### src/rtl/ram_arbiter_pkg.sv
// Shared types and constants for the RAM arbiter slice.
package ram_arb_pkg;

    // Arbiter life cycle: INIT after reset (optional clear sweep), then RUN.
    typedef logic [0:0] ram_arb_state_t;
    localparam ram_arb_state_t ARB_INIT = 1'b0;
    localparam ram_arb_state_t ARB_RUN  = 1'b1;

    // Cycles from command acceptance to read data on the response port.
    localparam int RSP_LATENCY = 2;

    // Width of a requester index; never narrower than one bit.
    function automatic int req_id_w(input int num_req);
        return (num_req > 1) ? $clog2(num_req) : 1;
    endfunction

endpackage

### src/rtl/ram_arbiter_if.sv
// Requester-side command/response bus of the RAM arbiter.
interface ram_arbiter_if #(
    parameter int NUM_REQ    = 2,
    parameter int ADDR_WIDTH = 6,
    parameter int DATA_WIDTH = 8
);
    logic [NUM_REQ-1:0]            req_valid;
    logic [NUM_REQ-1:0]            req_ready;
    logic [NUM_REQ-1:0]            req_we;
    logic [NUM_REQ*ADDR_WIDTH-1:0] req_addr;
    logic [NUM_REQ*DATA_WIDTH-1:0] req_wdata;
    logic [NUM_REQ-1:0]            rsp_valid;
    logic [DATA_WIDTH-1:0]         rsp_data;

    modport master (
        output req_valid, req_we, req_addr, req_wdata,
        input  req_ready, rsp_valid, rsp_data
    );

    modport slave (
        input  req_valid, req_we, req_addr, req_wdata,
        output req_ready, rsp_valid, rsp_data
    );
endinterface

### src/rtl/ram_arbiter_rr_arbiter.sv
// Round-robin grant: the first requesting slot after the pointer wins.
module rr_arbiter
    import ram_arb_pkg::*;
#(
    parameter  int NUM_REQ = 2,
    localparam int ID_W    = req_id_w(NUM_REQ)
) (
    input  logic [NUM_REQ-1:0] req,
    input  logic [ID_W-1:0]    ptr,
    input  logic               enable,
    output logic [NUM_REQ-1:0] grant,
    output logic [ID_W-1:0]    index
);

    logic [ID_W-1:0] slot;
    logic            found;

    // Scan slots ptr+1, ptr+2, ... cyclically and grant the first valid one.
    always_comb begin
        grant = '0;
        index = '0;
        found = 1'b0;
        slot  = '0;
        for (int k = 1; k <= NUM_REQ; k++) begin
            slot = ID_W'((int'(ptr) + k) % NUM_REQ);
            if (enable && !found && req[slot]) begin
                found       = 1'b1;
                grant[slot] = 1'b1;
                index       = slot;
            end
        end
    end

endmodule

### src/rtl/ram_arbiter.sv
// Shares one single-port synchronous RAM between NUM_REQ requesters with
// round-robin grant and ID-tagged read responses.
// Optional macro RAM_ARB_INIT_EN: sweep INIT_VALUE into every word after reset.
module ram_arbiter
    import ram_arb_pkg::*;
#(
    parameter int                    DATA_WIDTH = 8,
    parameter int                    ADDR_WIDTH = 6,
    parameter int                    NUM_REQ    = 2,
    parameter logic [DATA_WIDTH-1:0] INIT_VALUE = '0
) (
    input  logic                  clk,
    input  logic                  rst_n,
    ram_arbiter_if.slave          bus,
    output logic [ADDR_WIDTH-1:0] ram_addr,
    output logic [DATA_WIDTH-1:0] ram_data,
    output logic                  ram_we,
    input  logic [DATA_WIDTH-1:0] ram_q,
    output logic                  init_done
);

    localparam int ID_W = req_id_w(NUM_REQ);

    ram_arb_state_t        state;
    logic [ID_W-1:0]       ptr;
    logic [ID_W-1:0]       grant_idx;
    logic [NUM_REQ-1:0]    grant;
    logic                  accept;
    logic                  sel_we;
    logic [ADDR_WIDTH-1:0] sel_addr;
    logic [DATA_WIDTH-1:0] sel_wdata;
    logic [RSP_LATENCY-1:0] rd_pipe;
    logic [ID_W-1:0]       id_pipe [RSP_LATENCY];
`ifdef RAM_ARB_INIT_EN
    logic [ADDR_WIDTH:0]   init_cnt;
`endif

    rr_arbiter #(.NUM_REQ(NUM_REQ)) u_rr (
        .req    (bus.req_valid),
        .ptr    (ptr),
        .enable (state == ARB_RUN),
        .grant  (grant),
        .index  (grant_idx)
    );

    assign bus.req_ready = grant;
    assign accept        = |grant;
    assign init_done     = (state == ARB_RUN);
    assign bus.rsp_data  = ram_q;

    // Pick the granted requester's command fields.
    always_comb begin
        sel_we    = 1'b0;
        sel_addr  = '0;
        sel_wdata = '0;
        for (int i = 0; i < NUM_REQ; i++) begin
            if (grant[i]) begin
                sel_we    = bus.req_we[i];
                sel_addr  = bus.req_addr[i*ADDR_WIDTH +: ADDR_WIDTH];
                sel_wdata = bus.req_wdata[i*DATA_WIDTH +: DATA_WIDTH];
            end
        end
    end

    // Life cycle: leave INIT once the optional sweep has covered every word.
    always_ff @(posedge clk or negedge rst_n) begin
        if (!rst_n) begin
            state <= ARB_INIT;
`ifdef RAM_ARB_INIT_EN
            init_cnt <= '0;
`endif
        end else if (state == ARB_INIT) begin
`ifdef RAM_ARB_INIT_EN
            if (init_cnt[ADDR_WIDTH]) begin
                state <= ARB_RUN;
            end else begin
                init_cnt <= init_cnt + 1'b1;
            end
`else
            state <= ARB_RUN;
`endif
        end
    end

    // Register the RAM command: sweep writes during INIT, accepted commands in RUN.
    always_ff @(posedge clk or negedge rst_n) begin
        if (!rst_n) begin
            ram_we   <= 1'b0;
            ram_addr <= '0;
            ram_data <= '0;
        end else if (state == ARB_INIT) begin
`ifdef RAM_ARB_INIT_EN
            if (!init_cnt[ADDR_WIDTH]) begin
                ram_we   <= 1'b1;
                ram_addr <= init_cnt[ADDR_WIDTH-1:0];
                ram_data <= INIT_VALUE;
            end else begin
                ram_we <= 1'b0;
            end
`else
            ram_we <= 1'b0;
`endif
        end else if (accept) begin
            ram_we   <= sel_we;
            ram_addr <= sel_addr;
            ram_data <= sel_wdata;
        end else begin
            ram_we <= 1'b0;
        end
    end

    // Round-robin pointer follows the last accepted requester.
    always_ff @(posedge clk or negedge rst_n) begin
        if (!rst_n) begin
            ptr <= ID_W'(NUM_REQ - 1);
        end else if (accept) begin
            ptr <= grant_idx;
        end
    end

    // Track read ownership alongside the RAM's address/read latency.
    always_ff @(posedge clk or negedge rst_n) begin
        if (!rst_n) begin
            rd_pipe <= '0;
            for (int i = 0; i < RSP_LATENCY; i++) begin
                id_pipe[i] <= '0;
            end
        end else begin
            rd_pipe    <= {rd_pipe[RSP_LATENCY-2:0], accept & ~sel_we};
            id_pipe[0] <= grant_idx;
            for (int i = 1; i < RSP_LATENCY; i++) begin
                id_pipe[i] <= id_pipe[i-1];
            end
        end
    end

    // Steer the read strobe to the requester that issued the read.
    always_comb begin
        bus.rsp_valid = '0;
        if (rd_pipe[RSP_LATENCY-1]) begin
            bus.rsp_valid[id_pipe[RSP_LATENCY-1]] = 1'b1;
        end
    end

endmodule
### src/flat_wrapper.sv
// flat-port wrapper written by rule: the top's interface ports become plain ports
module ram_arbiter_flat import ram_arb_pkg::*;
#(
    parameter int                    DATA_WIDTH = 8,
    parameter int                    ADDR_WIDTH = 6,
    parameter int                    NUM_REQ    = 2,
    parameter logic [DATA_WIDTH-1:0] INIT_VALUE = '0
)
  (clk, rst_n, ram_addr, ram_data, ram_we, ram_q, init_done, bus_req_valid, bus_req_we, bus_req_addr, bus_req_wdata, bus_req_ready, bus_rsp_valid, bus_rsp_data);
  ram_arbiter_if #(.NUM_REQ(NUM_REQ), .ADDR_WIDTH(ADDR_WIDTH), .DATA_WIDTH(DATA_WIDTH)) bus_i ();
  input  logic clk;
  input  logic rst_n;
  output logic [ADDR_WIDTH-1:0] ram_addr;
  output logic [DATA_WIDTH-1:0] ram_data;
  output logic ram_we;
  input  logic [DATA_WIDTH-1:0] ram_q;
  output logic init_done;
  input wire logic [$bits(bus_i.req_valid)-1:0] bus_req_valid;
  input wire logic [$bits(bus_i.req_we)-1:0] bus_req_we;
  input wire logic [$bits(bus_i.req_addr)-1:0] bus_req_addr;
  input wire logic [$bits(bus_i.req_wdata)-1:0] bus_req_wdata;
  output wire logic [$bits(bus_i.req_ready)-1:0] bus_req_ready;
  output wire logic [$bits(bus_i.rsp_valid)-1:0] bus_rsp_valid;
  output wire logic [$bits(bus_i.rsp_data)-1:0] bus_rsp_data;
  assign bus_i.req_valid = bus_req_valid;
  assign bus_i.req_we = bus_req_we;
  assign bus_i.req_addr = bus_req_addr;
  assign bus_i.req_wdata = bus_req_wdata;
  assign bus_req_ready = bus_i.req_ready;
  assign bus_rsp_valid = bus_i.rsp_valid;
  assign bus_rsp_data = bus_i.rsp_data;
  ram_arbiter #(.DATA_WIDTH(DATA_WIDTH), .ADDR_WIDTH(ADDR_WIDTH), .NUM_REQ(NUM_REQ), .INIT_VALUE(INIT_VALUE)) u_core (.clk(clk), .rst_n(rst_n), .bus(bus_i), .ram_addr(ram_addr), .ram_data(ram_data), .ram_we(ram_we), .ram_q(ram_q), .init_done(init_done));
endmodule
### config.mk
export PLATFORM = asap7
export DESIGN_NAME = ram_arbiter_flat
export DESIGN_NICKNAME = d
export VERILOG_FILES = /design/src/rtl/ram_arbiter_pkg.sv /design/src/rtl/ram_arbiter_if.sv /design/src/rtl/ram_arbiter_rr_arbiter.sv /design/src/rtl/ram_arbiter.sv /design/src/flat_wrapper.sv
export SDC_FILE = /design/constraint.sdc
export NUM_CORES = 1
export LEC_CHECK = 0
export BUFFER_PORTS_ARGS = -buffer_cell BUFx2_ASAP7_75t_R
export CAP_MARGIN = 20
export CORE_UTILIZATION = 39
export CORNER = BC
export DETAILED_ROUTE_END_ITERATION = 10
export PLACE_DENSITY = 0.76
export SYNTH_ARGS = -nofsm -noshare
export SYNTH_HDL_FRONTEND = slang
export SYNTH_SLANG_ARGS = --single-unit
### constraint.sdc
# times in ps, capacitances in fF
create_clock -name clk -period 155 [get_ports clk]
set_clock_uncertainty 15 [all_clocks]
set_input_delay 23.25 -clock clk [delete_from_list [all_inputs] [get_ports clk]]
set_output_delay 23.25 -clock clk [all_outputs]
set_load 1 [all_outputs]
After elaboration in Yosys (flattened, before gate mapping)
Cells that the tools add are included.
{ "totals": {"ff_bits": 21, "inputBits": 42, "output_inout_bits": 28, "wordCells": 52} }
{ "classes": {"addsub": 2, "order_cmp": 6, "muxes": 24, "bitwise_logic": 3, "reduce_logical": 9} }
{ "op_table": {"columns": ["cell", "count"], "rows": [
  ["$mux W8", 2],
  ["$mux W1", 14],
  ["$mux W6", 2],
  ["$logic_and A1 B1 Y1", 6],
  ["$lt A1 B2 Y1 const B", 3],
  ["$mux W2", 3],
  ["$demux W1 S1", 3],
  ["$ge A1 B1 Y1 const B", 3],
  ["$add A1 B1 Y1 const B", 2],
  ["$or A2 B2 Y2", 1],
  ["$reduce_and A2 Y1", 1],
  ["$reduce_or A2 Y1", 1],
  ["$and A1 B1 Y1", 1],
  ["$logic_not A1 Y1", 1],
  ["$not A1 Y1", 1]
]} }

Longest topological paths before layout
Gate-level depths: netlist (run 1).
{ "logic_depth": {"ltp_word": 13, "ltp_mapped": 5, "depth_no_buf": 3} }

By module
A second synthesis (run 1) with hierarchy kept.
{ "unflattened": {"hier_cells": 104, "area_unflattened_um2": 15.732} }
{ "by_module_without_submodules": {"columns": ["module", "n_inst", "cells_per_inst", "area_per_inst_um2", "seq_area_each_um2"], "rows": [
  ["ram_arbiter", 1, 99, 15.309, 7.961],
  ["rr_arbiter", 1, 5, 0.423, 0.000]
]} }

Least setup slack after synthesis (run 1)
Ideal clock, no wire load.
{ "synth_path": {"kind": "register to register", "startpoint": "register u_core.ptr", "endpoint": "register u_core.ram_data[2]", "setup_time_ps": 14.8, "arrival_ps": 136.6, "t_required_ps": 125.2, "slack_ps": -11.3, "path_stages_with_launch": 5, "n_path_buf": 1, "synth_period_minus_slack_ps": 166.3, "path_cell_list": "DFFASRHQNx1 NAND2x1 AND3x1 BUFx2 AO222x2"} }
{ "synth_via": {"elab_chain_cells": 11, "elab_cells_between_ends": 28, "cone_classes": "2 x add/sub; 4 x order compare; 13 x mux; 1 x bitwise; 8 x reduce/logical"} }
{ "synth_lines": {"columns": ["element", "line", "source"], "rows": [
  ["start, declared", "ram_arbiter.sv:25", "logic [ID_W-1:0] ptr;"],
  ["start signal, assigned", "ram_arbiter.sv:115", "ptr <= ID_W'(NUM_REQ - 1);"],
  ["start signal, assigned", "ram_arbiter.sv:117", "ptr <= grant_idx;"],
  ["branches (longest 8 deep; another with $lt A1 B2 Y1)", null, null],
  ["$mux W2 *", "ram_arbiter_rr_arbiter.sv:26", "if (enable && !found && req[slot]) begin"],
  ["net bus_req_ready[0]", "flat_wrapper.sv:22", "output wire logic [$bits(bus_i.req_ready)-1:0] bus_req_ready;"],
  ["$mux W8 or $reduce_or A2 Y1 (tied branches)", "ram_arbiter.sv:57, ram_arbiter.sv:47", null],
  ["$mux W8 or $reduce_and A2 Y1 (tied branches)", null, null],
  ["end signal, assigned", "ram_arbiter.sv:106", "ram_data <= sel_wdata;"],
  ["end, declared", "ram_arbiter.sv:16", "output logic [DATA_WIDTH-1:0] ram_data,"]
]} }
Mark *: on every way through the listed nets, which the timed path passes. The select of a mux whose other input is x is not followed.
A chain may end at the register's enable or synchronous reset.

Final worst setup path (run 1)
{ "layout_path": {"startpoint": "register u_core.ptr", "endpoint": "output bus_req_ready[1]"} }
{ "layout_via": {"elab_chain_cells": 9, "elab_cells_between_ends": 24, "cone_classes": "2 x add/sub; 4 x order compare; 11 x mux; 1 x bitwise; 6 x reduce/logical"} }
{ "layout_lines": {"columns": ["element", "line"], "rows": [
  ["branches (longest 8 deep; another with $lt A1 B2 Y1)", null],
  ["$mux W2 *", "ram_arbiter_rr_arbiter.sv:26"],
  ["end, declared", "flat_wrapper.sv:22"]
]} }
Mark *: on every way between the ends. The select of a mux whose other input is x is not followed.

==> results of run 1 <==
==> per-stage QoR <==
| stage | worst slack, ps | TNS [ps] | utilization | instance area [um2] |
|---|---|---|---|---|
| after global routing | -25.3 | -313 | 0.709 | 23.6 |
| after floorplan | -4.00 | -35.7 | - | 14.8 |
| after global placement | -8.08 | -100 | 0.559 | 18.7 |
| after CTS | -21.8 | -241 | 0.699 | 23.3 |
| final | -21.4 | -245 | 0.709 | 23.6 |
| after detailed placement | -11.9 | -154 | 0.559 | 18.7 |
==> state kept, by name (all words and copies together) (netlist names) <==
register	cells
u_core.ram_data	8
u_core.ram_addr	6
u_core.id_pipe	2
u_core.rd_pipe	2
u_core.init_done	1
u_core.ptr	1
u_core.ram_we	1
==> worst register-to-register path, delay by kind of cell, from the launching register on <==
family,cells,stage delay [ps]
buf+inv,3,50
compound gates,2,56
flops,1,48
==> synth_stat cells <==
| master | n | share of area |
|---|---|---|
| DFFASRHQNx1 | 21 | 0.58 |
| INVx1 | 20 | 0.064 |
| AO222x2 | 14 | 0.18 |
| BUFx2 | 11 | 0.059 |
| AND3x1 | 2 | 0.013 |
| BUFx6f | 2 | 0.021 |
| OA211x2 | 2 | 0.017 |
| AND2x2 | 1 | 0.0064 |
| AO21x1 | 1 | 0.0064 |
| INVx4 | 1 | 0.0064 |
| NAND2x1 | 1 | 0.0064 |
| NOR2x1 | 1 | 0.0064 |
| NOR3x1 | 1 | 0.012 |
| OA21x2 | 1 | 0.0075 |
| OAI21x1 | 1 | 0.0085 |
| TIEHIx1 | 1 | 0.0032 |
==> power breakdown <==
group	internal, mW	switching (mW)	leakage (nW)
sequential	0.191	0.00963	2.38
clock	0.0346	0.0621	0.174
combinational	0.102	0.0702	7.96
==> area by class of cell <==
class / instances / area, um2
Clock buffer: 4 / 0.292
Fill cell: 141 / 9.72
Inverter: 21 / 0.962
Multi-Input combinational cell: 25 / 3.70
Sequential cell: 21 / 7.96
Tap cell: 42 / 1.22
Tie cell: 22 / 0.962
Timing Repair Buffer: 110 / 8.54
==> worst min-delay path by stage <==
stage                 startpoint                  to  slack (ps)  depth (start not counted)
6_report        bus_req_wdata[4]  u_core.ram_data[4]         0.2                          3
5_1_grt         bus_req_wdata[8]  u_core.ram_data[0]        0.06                          3
2_1_floorplan              rst_n          u_core.ptr         -18                          0
4_1_cts         bus_req_wdata[4]  u_core.ram_data[4]         0.1                          3
3_5_place_dp   u_core.rd_pipe[0]   u_core.rd_pipe[1]          17                          1
3_3_place_gp   u_core.rd_pipe[0]   u_core.rd_pipe[1]          16                          1
==> routing by layer <==
layer  vias up  track usage  share of wire  routed length [um]
M1         495            -              -                   -
M2         709        0.131           0.27                 104
M3         120        0.183           0.53                 206
M4          43       0.0344           0.12                  47
M5           0       0.0393          0.082                  32
M6           0            0              0                   0
M7           -            0              0                   0
==> cell usage in the layout, fill, tap and decap left out <==
master,count
BUFx2,98
NOR3x1,1
OA211x2,2
AND2x2,1
INVx4,1
DFFASRHQNx1,21
BUFx3,11
OAI21x1,1
TIEHIx1,22
AO222x2,14
INVx1,20
AND3x1,1
NOR2x1,1
BUFx6f,5
NAND2x1,1
OA21x2,1
AND3x4,1
AO21x1,1
==> kinds of logic (layout without fill, tap and decap cells) <==
logic type	after synthesis	after routing	share of synthesized area
flip-flops	21	21	0.583
other	1	22	0.00321
buffers and inverters	34	135	0.151
AO/OA/AOI/OAI	19	19	0.219
AND/OR/NAND/NOR	6	6	0.0438
==> what timing repair did <==
| item | in CTS | in global routing |
|---|---|---|
| hold buffers | 41 | 5 |
| hold endpoints to repair | 37 | 4 |
| pin swaps | 2 | 3 |
| cloned | 1 | 0 |
| setup endpoints to repair | 18 | 20 |
| gates resized for setup | 14 | 2 |
| setup buffers | 9 | 4 |
==> results.sh, run 1 <==
export IMPL_initial_core_util=0.409
export IMPL_crit_path_end="bus_req_ready[1]"
export IMPL_cp_num_buf_inv=2
export IMPL_critPathLaunchType="flip-flop"
export IMPL_grt_usage=0.0794
export IMPL_hold_viol=0
export IMPL_row_count=21
export IMPL_syn_to_final_growth_pct=73.3
export IMPL_postSynthAreaPerCell_um2=0.168
export IMPL_syn_area_um2=13.6
export IMPL_r2r_slack_ps=-15
export IMPL_worstPathCellList="BUFx3 -> OA211x2 -> BUFx3"
export IMPL_slew_headroom=0.806
export IMPL_crit_start="u_core.ptr"
export IMPL_routed_wirelength_um=390
export IMPL_peakVddDrop_mv=12.4
export IMPL_final_layout_size_suffix_gt1_frac=0.660
export IMPL_grt_pass1_vias=1361
export IMPL_place_congestion=0.511
export IMPL_power_density_nw_per_um2=19800
export IMPL_viasPerCell=5.58
export IMPL_grt_max_degree=21
export IMPL_fin_total_pwr_mw=0.469
export IMPL_cp_max_fo=2
export IMPL_numCtsBuffers=3
export IMPL_p_leak_nw=10.5
export IMPL_fmax_mhz=5670
export IMPL_grt_pass1_wl_um=595
export IMPL_cts_num_sinks=21
export IMPL_fin_crit_ps=176
export IMPL_outcome="complete, but fails checks"
export IMPL_ys_ff_latch=21
export IMPL_core_um2=33.4
export IMPL_setup_ws_ps=-21.4
export IMPL_cp_arrival_ps=138
export IMPL_postRouteAntennaNets=0
export IMPL_num_io_pins=70
export IMPL_slowest_delay_ps=48
export IMPL_reg2reg_depth=5
export IMPL_grt_setup_unrepaired="true"
export IMPL_clockBufferDepth=2
export IMPL_path_depth=3
export IMPL_insertion_delay_ps=34
export IMPL_clkTransAtPathRegs_ps=26
export IMPL_worstSetupPathType="flip-flop to primary output"
export IMPL_final_cell_count_no_fill=245
export IMPL_setup_viol=18
export IMPL_drt_iter0_markers=27
export IMPL_required_ps=117
export IMPL_hold_class="input pin to flip-flop"
export IMPL_nets=246
export IMPL_crit_slowest_cell="DFFASRHQNx1"
export IMPL_reg2reg_to="u_core.ram_data[1]"
export IMPL_tightest_slew_ps=61.9
export IMPL_slew_viol_final=0
export IMPL_ctsRootBufferMaster="BUFx2"
export IMPL_synth_cells=81
export IMPL_drv_cap=0
export IMPL_overflow=0
export IMPL_dp_cells=185
export IMPL_dieWidth_um=7.92
export IMPL_worstSetupEndpointType="primary output"
export IMPL_die_h_um=7.92
export IMPL_io_buffers=53
export IMPL_drtPass1Iterations=4
export IMPL_seq_area_frac_synth=0.583
export IMPL_cts_max_level=1
export IMPL_post_route_period_util=1.14
export IMPL_drt_wirelength_per_cell_um=1.59
export IMPL_cts_tree="done"
export IMPL_n_antenna_cell=0
export IMPL_crit_family="flip-flops"
export IMPL_num_vias=1367
export IMPL_whs_ps=0.182
export IMPL_synth_cell_types=16
export IMPL_violations="negative setup slack"
export IMPL_r2r_start="u_core.ptr"
export IMPL_dieArea_um2=62.6
export IMPL_hpwl_um=235
export IMPL_route_detailed_drc=0
export IMPL_synth_warnings=1
export IMPL_cp_common_cell="BUFx3"
No activity file was read; power rests on OpenSTA's default activity.
==> inputs of run 2 (changes only) <==
==> constraint.sdc (replaced) <==
# times in ps, capacitances in fF
create_clock -name clk -period 155 [get_ports clk]
set_clock_uncertainty 15 [all_clocks]
set_input_delay 31 -clock clk [delete_from_list [all_inputs] [get_ports clk]]
set_output_delay 31 -clock clk [all_outputs]
set_load 1 [all_outputs]
==> run 2 against run 1 <==
Net effect:
- the flow still finishes with violations (negative setup slack)
- setup slack worse by 7.6 ps
- via count is 7.2% lower
- critical path depth unchanged
- fmax is 4.1% lower
- sequential share of layout area up 0.96 points
- non-clock buffer count fell by 14
- largest cell class is now sequential cells
- clock power is 2.6% lower
- cell area decreased by 2.8%
==> results.sh, run 2 (synthesis results as in run 1) <==
export IMPL_hold_path_cell_count=3
export IMPL_reg2reg_to="u_core.ram_data[6]"
export IMPL_die_h_um=7.92
export IMPL_reg2reg_depth=6
export IMPL_pre_cts_ws_ps=-6.63
export IMPL_drt_wirelength_per_cell_um=1.54
export IMPL_final_layout_size_suffix_gt1_frac=0.635
export IMPL_viasPerCell=5.49
export IMPL_grt_usage=0.0723
export IMPL_r2r_start="u_core.ptr"
export IMPL_layout_common_cells="BUFx2, TIEHIx1, DFFASRHQNx1"
export IMPL_nets=232
export IMPL_p_leak_nw=10.4
export IMPL_overflow=0
export IMPL_routed_wirelength_um=356
export IMPL_hold_class="input pin to flip-flop"
export IMPL_grt_pass1_wl_um=553
export IMPL_io_buffers=53
export IMPL_insertion_delay_ps=34
export IMPL_initial_core_util=0.409
export IMPL_fillCellCount=150
export IMPL_fmax_mhz=5430
export IMPL_post_route_period_util=1.19
export IMPL_largest_reg_flops=8
export IMPL_reg_largest_list="u_core.ram_data (8), u_core.ram_addr (6)"
export IMPL_place_area_um2=19.3
export IMPL_place_congestion=0.517
export IMPL_slew_headroom=0.831
export IMPL_postRouteAntennaNets=0
export IMPL_grt_max_degree=17
export IMPL_worstSetupEndpointType="primary output"
export IMPL_clkTransAtPathRegs_ps=25
export IMPL_slew_viol_final=0
export IMPL_n_antenna_cell=0
export IMPL_grt_pass1_vias=1241
export IMPL_drtPass1Iterations=4
export IMPL_num_io_pins=70
export IMPL_critPathLaunchType="flip-flop"
export IMPL_hold_viol=0
export IMPL_hpwl_um=249
export IMPL_final_area_um2=23.0
export IMPL_route_detailed_drc=0
export IMPL_numCtsBuffers=3
export IMPL_violations="negative setup slack"
export IMPL_setup_viol=19
export IMPL_clockBufferDepth=2
export IMPL_fin_crit_ps=184
export IMPL_dieWidth_um=7.92
export IMPL_holdPathEnd="u_core.rd_pipe[0]"
export IMPL_r2r_slack_ps=-26
export IMPL_cp_max_fo=2
export IMPL_core_um2=33.4
export IMPL_peakVddDrop_mv=12.7
export IMPL_outcome="complete, but fails checks"
export IMPL_num_vias=1268
export IMPL_cts_max_level=1
export IMPL_syn_to_final_growth_pct=68.5
export IMPL_power_density_nw_per_um2=20100
export IMPL_worstSetupPathType="flip-flop to primary output"
export IMPL_drt_iter0_markers=26
export IMPL_row_count=21
export IMPL_required_ps=109
export IMPL_drv_cap=0
export IMPL_setup_ws_ps=-29.0
export IMPL_ctsRootBufferMaster="BUFx2"
export IMPL_dieArea_um2=62.6
export IMPL_tightest_slew_ps=54.0
export IMPL_grt_setup_unrepaired="true"
export IMPL_cp_arrival_ps=138
export IMPL_hold_start="bus_req_we[1]"
export IMPL_regMostFlops="u_core.ram_data"
export IMPL_cts_num_sinks=21
export IMPL_cts_tree="done"
export IMPL_final_common_cell="BUFx2"
==> run 2: cell count changes in the layout (fill, tap and decap cells not counted), sizes merged <==
cell	delta
BUF	-14
==> run 2: critical path: stages, from the launching register on <==
cell and delay, ps:
DFFASRHQNx1 48, BUFx3 17, OA211x2 23, BUFx3 14
==> run 2: cell type report <==
cell class / instances / area [um2] / area share
sequential: 21 / 7.96 / 0.346
timing repair buffer: 96 / 7.89 / 0.343
multi-input combinational: 25 / 3.70 / 0.161
tap: 42 / 1.22 / 0.0533
inverter: 21 / 0.962 / 0.0419
tie: 22 / 0.962 / 0.0419
clock buffer: 4 / 0.292 / 0.0127
==> run 2: power breakdown <==
| part | switching, mW | internal (mW) |
|---|---|---|
| logic | 0.0675 | 0.0996 |
| registers | 0.0101 | 0.191 |
| clock network | 0.0596 | 0.0346 |
==> run 2: worst max path at each step <==
stage / depth (start not counted) / startpoint / endpoint
after floorplan: 5 / u_core.init_done / bus_req_ready[1]
after global placement: 5 / bus_req_valid[1] / u_core.ram_data[6]
after detailed placement: 4 / u_core.ptr / u_core.ram_data[6]
after CTS: 3 / u_core.ptr / bus_req_ready[1]
after global routing: 3 / u_core.ptr / bus_req_ready[1]
final: 3 / u_core.ptr / bus_req_ready[1]
==> run 2: per-layer routing <==
metal	vias to the layer above	track usage	wire, um
M3	123	0.158	183
M6	0	0	0
M7	-	0	0
M4	43	0.0365	53
M2	635	0.129	93
M5	0	0.0314	25
M1	467	-	-
==> run 2: metrics by stage <==
step	hold slack (ps)	cells	total power, mW	setup TNS, ps	util
global placement	16.0	190	0.338	-46.6	0.577
finish	2.41	231	0.462	-412	0.689
floorplan	-9.79	102	0.286	-68.3	-
detailed placement	16.9	190	0.340	-67.2	0.577
CTS	2.28	228	0.455	-252	0.672
global route	2.18	231	0.476	-467	0.689
==> run 2: what timing repair did <==
action / CTS / global route
endpoints found under the setup margin: 14 / 20
setup buffers: 3 / 2
cloned: 0 / 1
resized for setup: 10 / 8
hold buffers: 31 / 0
endpoints found under the hold margin: 35 / 0
pin swaps: 3 / 12
==> inputs of run 3 (changes only) <==
--- a/config.mk
+++ b/config.mk
@@ -10,6 +10,7 @@
 export CORE_UTILIZATION = 39
 export CORNER = BC
 export DETAILED_ROUTE_END_ITERATION = 10
+export GPL_TIMING_DRIVEN = 0
 export PLACE_DENSITY = 0.76
 export SYNTH_ARGS = -nofsm -noshare
 export SYNTH_HDL_FRONTEND = slang
==> run 3 against run 2 <==
Net effect:
- the run still ends with negative setup slack unresolved
- register-to-register slack about the same
- first-iteration DRC count grew 110%
- utilization rose by 6.6 points
- sequential share of layout area decreased by 3.0 points
- final cell count rose by 10%
- critical path depth is 2 higher
- global-route usage grew 0.38 points
- sequential power about the same
- non-clock buffer count up 23
- clock power is 42% higher
- critical path type unchanged
- critical endpoint unchanged
- highest routed layer unchanged
==> results.sh, run 3 (synthesis results as in run 1) <==
export IMPL_ctsRootBufferMaster="BUFx2"
export IMPL_worstSetupPathType="flip-flop to primary output"
export IMPL_multi_input_area_um2=3.82
export IMPL_worstSetupEndpointType="primary output"
export IMPL_layout_area_seq_um2=7.96
export IMPL_cts_tree="done"
export IMPL_viasPerCell=5.31
export IMPL_grt_pass1_wl_um=589
export IMPL_peakVddDrop_mv=15.1
export IMPL_clockBufferDepth=2
export IMPL_dieWidth_um=7.92
export IMPL_fin_total_pwr_mw=0.519
export IMPL_setup_viol=20
export IMPL_p_leak_nw=12.0
export IMPL_whs_ps=1.82
export IMPL_post_route_period_util=1.34
export IMPL_setup_ws_ps=-52.7
export IMPL_die_h_um=7.92
export IMPL_violations="negative setup slack"
export IMPL_row_count=21
export IMPL_routed_wirelength_um=394
export IMPL_routed_wl_m3_um=189
export IMPL_required_ps=109
export IMPL_hold_viol=0
export IMPL_numCtsBuffers=3
export IMPL_tightest_slew_ps=62.7
export IMPL_wl_m2_um=102
export IMPL_largest_reg_flops=8
export IMPL_core_um2=33.4
export IMPL_dieArea_um2=62.6
export IMPL_grt_usage=0.0761
export IMPL_nets=255
export IMPL_cp_max_fo=3
export IMPL_place_area_um2=20.4
export IMPL_slew_viol_final=0
export IMPL_route_detailed_drc=0
export IMPL_finish_utilization=0.754
export IMPL_hpwl_um=272
export IMPL_initial_core_util=0.409
export IMPL_num_io_pins=70
export IMPL_final_common_cell="BUFx2"
export IMPL_n_antenna_cell=0
export IMPL_final_layout_size_suffix_gt1_frac=0.679
export IMPL_slew_headroom=0.804
export IMPL_dp_cells=205
export IMPL_cp_arrival_ps=162
export IMPL_final_cell_count_no_fill=254
export IMPL_critPathLaunchType="flip-flop"
export IMPL_drt_iter0_markers=55
export IMPL_insertion_delay_ps=35
export IMPL_fin_setup_tns_ps=-381
export IMPL_postRouteAntennaNets=0
export IMPL_final_area_um2=25.2
export IMPL_syn_to_final_growth_pct=84.5
export IMPL_grt_pass1_vias=1463
export IMPL_drt_wirelength_per_cell_um=1.55
export IMPL_num_vias=1350
export IMPL_wl_m4_um=71
export IMPL_reg_largest_list="u_core.ram_data (8), u_core.ram_addr (6)"
export IMPL_hold_class="input pin to flip-flop"
export IMPL_io_buffers=61
export IMPL_regMostFlops="u_core.ram_data"
export IMPL_fin_crit_ps=208
export IMPL_place_congestion=0.502
export IMPL_drtPass1Iterations=2
export IMPL_grt_max_degree=21
export IMPL_outcome="complete, but fails checks"
export IMPL_drv_cap=0
export IMPL_fillCellCount=145
export IMPL_overflow=0
export IMPL_cts_max_level=1
export IMPL_fmax_mhz=4810
export IMPL_clkTransAtPathRegs_ps=26
export IMPL_cts_num_sinks=21
export IMPL_layout_common_cells="BUFx2, TIEHIx1, DFFASRHQNx1"
export IMPL_grt_setup_unrepaired="true"
export IMPL_power_density_nw_per_um2=20600
export IMPL_pre_cts_ws_ps=-30.1
run 3: report_power, final:
part	internal, mW	switching [mW]	total (mW)	leakage, nW
clock	0.0700	0.0640	0.134	0.359
sequential	0.191	0.0100	0.201	2.38
combinational	0.112	0.0724	0.184	9.27
run 3: critical path: stages (launching register included):
cell	delay [ps]
DFFASRHQNx1	51
INVx4	7
OA211x2	31
BUFx12f	15
BUFx6f	11
BUFx6f	11
run 3: final timing paths:
check / start / to / slack (ps) / cells past startpoint
worst min-delay path: bus_req_we[1] / u_core.rd_pipe[0] / 2 / 3
max in group asynchronous: rst_n / u_core.rd_pipe[0] / 74 / 5
min in group asynchronous: rst_n / u_core.ptr / 3 / 4
worst min register to register: u_core.rd_pipe[0] / u_core.rd_pipe[1] / 15 / 1
worst max register to register: u_core.init_done / u_core.ram_addr[5] / -26 / 6
worst max-delay path: u_core.init_done / bus_req_ready[1] / -53 / 5
run 3: timing repair:
item                                    in CTS  in global routing
cloned                                       1                  1
endpoints found under the setup margin      18                 21
endpoints found under the hold margin       35                  0
resized for setup                           15                 11
pin swaps                                    6                  1
hold buffers                                32                  0
setup buffers                                8                  5
run 3: area by class of cell:
class                           count  area share
Multi-Input combinational cell     25       0.152
Timing Repair Buffer              107       0.338
Buffer                             12      0.0510
Tap cell                           42      0.0486
Tie cell                           22      0.0382
Inverter                           21      0.0382
Sequential cell                    21       0.316
Clock buffer                        4      0.0180
run 3: layer usage:
metal / GRT usage / vias to the layer above / share of wire
M6: 0 / 0 / 0
M4: 0.0482 / 37 / 0.18
M5: 0.0321 / 0 / 0.079
M3: 0.170 / 144 / 0.48
M2: 0.122 / 656 / 0.26
M7: 0 / - / 0
M1: - / 513 / -
